$ cat src/rtl/mul_rr_scheduler.sv
// Round-robin scheduler sharing one Booth radix-8 / carry-save 32x32 signed multiplier among NREQ requesters.
// Define MUL_RR_SCHED_PIPE_EN to register the carry-save outputs before the final adder (3-cycle latency).
module mul_rr_scheduler #(
  parameter int NREQ = 4,
  parameter int IDW  = 3
) (
  input  logic                 clk,
  input  logic                 rst,
  input  logic [NREQ-1:0]      req_valid,
  output logic [NREQ-1:0]      req_ready,
  input  logic [NREQ*32-1:0]   req_a,
  input  logic [NREQ*32-1:0]   req_b,
  output logic                 rsp_valid,
  input  logic                 rsp_ready,
  output logic [IDW-1:0]       rsp_id,
  output logic [63:0]          rsp_p,
  output logic                 busy
);

  // Handshakes: a transfer happens on a rising edge where valid and ready are both high;
  // req_ready is combinational from pointer, occupancy and req_valid, and is low during reset.

  logic            s1_v_q;
  logic [IDW-1:0]  s1_id_q;
  logic [31:0]     s1_a_q;
  logic [31:0]     s1_b_q;
  logic [IDW-1:0]  ptr_q, ptr_d;
  logic            s2_v_q;
  logic [IDW-1:0]  s2_id_q;
  logic [63:0]     s2_p_q;

  logic            s1_free, s2_free;
  logic [NREQ-1:0] grant;
  logic [IDW-1:0]  grant_id;
  logic            grant_any;

  logic [63:0]     out1, out2;
  logic            add_v;
  logic [IDW-1:0]  add_id;
  logic [63:0]     add_x, add_y;
  logic [63:0]     result_output;

  assign s2_free = !s2_v_q || rsp_ready;

  always_comb begin
    int   idx;
    logic found;
    grant    = '0;
    grant_id = '0;
    found    = 1'b0;
    for (int k = 0; k < NREQ; k++) begin
      idx = int'(ptr_q) + k;
      if (idx >= NREQ) idx = idx - NREQ;
      if (!found && req_valid[idx]) begin
        found      = 1'b1;
        grant_id   = IDW'(idx);
        grant[idx] = s1_free && !rst;
      end
    end
  end

  assign grant_any = |grant;
  assign req_ready = grant;

  always_comb begin
    ptr_d = ptr_q;
    if (grant_any) ptr_d = (grant_id == IDW'(NREQ - 1)) ? '0 : grant_id + 1'b1;
  end

  // Radix-8 Booth digits over sign-extended B, each partial product folded into a carry-save pair.
  always_comb begin
    logic [63:0] a1, a3, mag, pp, s, c, cy;
    logic [34:0] bx;
    logic [3:0]  t;
    logic        neg;
    a1 = {{32{s1_a_q[31]}}, s1_a_q};
    a3 = a1 + (a1 << 1);
    bx = {{2{s1_b_q[31]}}, s1_b_q, 1'b0};
    s  = '0;
    c  = '0;
    for (int j = 0; j < 11; j++) begin
      t   = bx[3*j +: 4];
      neg = t[3];
      case (t)
        4'd1, 4'd2, 4'd13, 4'd14: mag = a1;
        4'd3, 4'd4, 4'd11, 4'd12: mag = a1 << 1;
        4'd5, 4'd6, 4'd9, 4'd10:  mag = a3;
        4'd7, 4'd8:               mag = a1 << 2;
        default:                  mag = '0;
      endcase
      pp = neg ? (~mag + 64'd1) : mag;
      pp = pp << (3 * j);
      cy = (s & c) | (s & pp) | (c & pp);
      s  = s ^ c ^ pp;
      c  = cy << 1;
    end
    out1 = s;
    out2 = c;
  end

`ifdef MUL_RR_SCHED_PIPE_EN
  logic            sw_v_q;
  logic [IDW-1:0]  sw_id_q;
  logic [63:0]     sw_o1_q, sw_o2_q;
  logic            sw_free;

  assign sw_free = !sw_v_q || s2_free;
  assign s1_free = !s1_v_q || sw_free;

  always_ff @(posedge clk or posedge rst) begin
    if (rst) begin
      sw_v_q  <= 1'b0;
      sw_id_q <= '0;
      sw_o1_q <= '0;
      sw_o2_q <= '0;
    end else if (sw_free) begin
      sw_v_q  <= s1_v_q;
      sw_id_q <= s1_id_q;
      sw_o1_q <= out1;
      sw_o2_q <= out2;
    end
  end

  assign add_v  = sw_v_q;
  assign add_id = sw_id_q;
  assign add_x  = sw_o1_q;
  assign add_y  = sw_o2_q;
  assign busy   = s1_v_q | sw_v_q | s2_v_q;
`else
  assign s1_free = !s1_v_q || s2_free;
  assign add_v   = s1_v_q;
  assign add_id  = s1_id_q;
  assign add_x   = out1;
  assign add_y   = out2;
  assign busy    = s1_v_q | s2_v_q;
`endif

  assign result_output = add_x + add_y;

  always_ff @(posedge clk or posedge rst) begin
    if (rst) begin
      s1_v_q  <= 1'b0;
      s1_id_q <= '0;
      s1_a_q  <= '0;
      s1_b_q  <= '0;
      ptr_q   <= '0;
    end else begin
      ptr_q <= ptr_d;
      if (grant_any) begin
        s1_v_q  <= 1'b1;
        s1_id_q <= grant_id;
        s1_a_q  <= req_a[32*grant_id +: 32];
        s1_b_q  <= req_b[32*grant_id +: 32];
      end else if (s1_free) begin
        s1_v_q <= 1'b0;
      end
    end
  end

  // S2 holds its contents stable while the consumer back-pressures.
  always_ff @(posedge clk or posedge rst) begin
    if (rst) begin
      s2_v_q  <= 1'b0;
      s2_id_q <= '0;
      s2_p_q  <= '0;
    end else if (s2_free) begin
      s2_v_q <= add_v;
      if (add_v) begin
        s2_id_q <= add_id;
        s2_p_q  <= result_output;
      end
    end
  end

  assign rsp_valid = s2_v_q;
  assign rsp_id    = s2_id_q;
  assign rsp_p     = s2_p_q;

endmodule

$ cat config.mk
export PLATFORM = ihp-sg13g2
export DESIGN_NAME = mul_rr_scheduler
export DESIGN_NICKNAME = d
export VERILOG_FILES = /design/src/rtl/mul_rr_scheduler.sv
export SDC_FILE = /design/constraint.sdc
export NUM_CORES = 2
export LEC_CHECK = 0
export ABC_CLOCK_PERIOD_IN_PS = 9500
export BUFFER_PORTS_ARGS = -buffer_cell sg13g2_buf_2
export CAP_MARGIN = 30
export CORE_MARGIN = 22
export CORE_UTILIZATION = 49
export CTS_CLUSTER_SIZE = 4
export DETAILED_ROUTE_END_ITERATION = 7
export GPL_TIMING_DRIVEN = 0
export PLACE_DENSITY = 0.65
export SLEW_MARGIN = 20
export SYNTH_ARGS = -nofsm -noshare
export SYNTH_HDL_FRONTEND = slang
export SYNTH_SLANG_ARGS = --single-unit
$ cat constraint.sdc
create_clock -name clk -period 9.5 [get_ports clk]
set_input_delay 0.95 -clock clk [delete_from_list [all_inputs] [get_ports clk]]
set_output_delay 0.95 -clock clk [all_outputs]
set_load 0.05 [all_outputs]
==> results.md <==
* Vias in the first global route at 59800
* Vias per Instance at 7.15
* H-tree levels at 5
* GRT Util Overall at 19.1%
* Die W at 472 um
* Layout Cells excl Fill at 9200
* Via count at 65800
* Clock Skew at 0.0291 ns
* Max-fanout violation count at 1
* Fillers at 11300
* First-pass GRT wire length at 477000 um
* Least-Margin Pin Slew at 0.757 ns
* Net Count, Synth at 8468
* #FFs+latches synth at 138
* ANT cells at 0
* Max Fclk at 109 MHz
* Post-synth top cells: 905 x buf_1, 882 x o21ai_1, 750 x nand2_1
* Detail Placement HPWL at 297000 um
* Detailed-route DRC error count at 0
* Crit. End Element: register
* Num CTS Buffers at 49
* CTS Sinks at 138
* Root Buffer: buf_16
* Max_cap viols at 0
* CP Max Fanout at 8
* Syn Area/Cell at 10.9 um^2
* Initial core utilization at 49.1%
* Port buffer count at 331
* Most used cell, CP: buf_1
* Total negative setup slack at 0 ns
* Mapped Cells at 8205
* Clock latency on the worst-skew pair at 0.34 ns
* Area contributors post-synth: xnor2_1 11%, o21ai_1 8.9%, dfrbpq_1 7.5%, buf_1 7.3%, nand2_1 6.1%
* Synthesis-to-finish area growth at 11.2%
* CTS tree: built
* Cell Area, Synth at 89700 um^2
* Final ANT Viol Nets at 0
* Post-route cell area at 99700 um^2
* Multi-input gate area at 70500 um^2
* Post-synthesis sequential area ratio at 7.54%
* Initial antenna violation count at 3
* Routed WL per cell at 37.1 um
* Register area at 6760 um^2
* Type of the most critical hold path: reg -> reg
* Worst-path clk slew at 0.03 ns
* Main synth FF type: dfrbpq_1
* N_taps at 0
* Largest net degree at the start of global routing at 17
* Layout Utilization at 54.6%
* Period utilization at 96.6%
* Metal2 Wirelength at 136000 um
* CTS Buffer Depth at 3
* Hold buffer count at cts at 0
* Final Slew Violations at 0
* Cell with the most instances after synthesis: buf_1
* Final wirelength at 342000 um
* Final-stage net count at 9455
* Row count at 113
* Failing checks: fanout limit
* Ys Warns at 1
* Metal3 Use GR at 30.1%
* Count of final setup violators at 0
* Status: complete, but fails checks
* CP max-delay cell: buf_1
* Core ar. at 183000 um^2
* Worst EP required at 9.70 ns
* Total congestion overflow after global routing at 0
* Metal4 wire length at 52000 um
* Fin. Hold Viols at 0
* Post-synth cell types at 40
* GR Layer Usage Metal4 at 5.58%
* 1st-iter DRT viols at 6932
* Placed cell area at 96500 um^2
* Synth top area share at 11.1%
* Crit path largest cell delay at 0.32 ns
* Relative slew slack at 69.8%
* DP Cell Count at 9064
* Crit path kind: reg -> reg
* Gr busiest metal: Metal2
* Period minus WS final at 9.18 ns
* GR Util Metal2 at 41.1%
* Crit path DAT at 9.38 ns
* Die height at 472 um
* WL Metal3 at 146000 um
* Die Footprint at 223000 um^2
* CP startpoint kind: register
* RePlAce Congestion at 0.644
* I/O pins at 336
* Share of post-route cells with drive strength above 1 at 9.78%
* Yosys top cell by area: xnor2_1
* Drt first pass iters at 6
critical path: cells and delay by family, from the launching register on:
kind / cells / cell delay, ns
XOR/XNOR: 7 / 1.02
AO/OA/AOI/OAI: 19 / 2.66
AND/OR/NAND/NOR: 11 / 1.29
buffers and inverters: 36 / 3.84
flip-flops: 1 / 0.19
timing repair:
item / 4_1_cts / 5_1_grt
setup buffers: 33 / 44
gates cloned: 0 / 0
resized for setup: 4 / 54
endpoints found under the setup margin: 6 / 14
pin swaps: 13 / 49
endpoints found under the hold margin: 0 / 0
through the flow:
stage	setup slack, ns	hold slack, ns
global route	-0.0884	0.288
global placement	0.451	0.271
finish	0.319	0.277
CTS	0.00817	0.281
floorplan	2.78	0.291
detailed placement	-0.587	0.274
sequential cells by signal (all words and copies together) (netlist names):
signal / count
rsp_p: 64
s1_a_q: 32
s1_b_q: 32
add_id: 3
rsp_id: 3
ptr_q: 2
add_v: 1
rsp_valid: 1
cell families after synthesis:
logic type / count (synthesis) / share of synthesized area, %
simple gates: 3079 / 30.2
flops: 138 / 7.54
buf+inv: 1528 / 14.0
compound gates: 2218 / 25.9
mux: 211 / 5.69
xor+xnor: 1031 / 16.7
final timing paths:
path,from,to,slack (ns),cells past startpoint
max,s1_b_q[2],rsp_p[45],0.32,73
min,rsp_p[25],rsp_p[25],0.28,2
max reg2reg,s1_b_q[2],rsp_p[45],0.32,73
min reg2reg,rsp_p[25],rsp_p[25],0.28,2
max in group asynchronous,rst,rsp_p[38],7.16,7
min in group asynchronous,rst,s1_a_q[16],1.23,3
cell usage in the layout (no fill, tap or decap), drive strengths merged:
cell    netlist  routed
buf        1292    2277
a21oi       528     528
inv         236     246
nand3       271     271
o21ai       882     882
a221oi      341     341
a22oi       256     256
nor2b       110     110
a21o        211     211
mux4         64      64
nor4         83      83
or4          33      33
xnor2       686     686
nand3b       80      80
and3         75      75
and2        196     196
and4         41      41
nand2       754     754
or3          68      68
dfrbpq      138     138
nor2        690     690
nand2b      177     177
mux2        147     147
nand4       116     116
xor2        345     345
nor3        243     243
or2         142     142
final cells by class:
cell class / instances / share of cell area, %
clock buffers: 49 / 2.23
repair buffers: 936 / 7.68
plain buffers: 1292 / 11.3
inverters: 236 / 1.30
flip-flops and latches: 138 / 6.78
clock inverters: 10 / 0.0546
multi-input cells: 6539 / 70.7
metal layers:
layer   vias up  part of all wire, %
Metal1    30200                    -
Metal4      451                   15
Metal3     4859                   43
Metal2    30200                   40
Metal5        -                  2.2
Power is left out: the tool's default activity adds up to more than one toggle a clock period on the data nets, which glitch-free logic cannot reach.
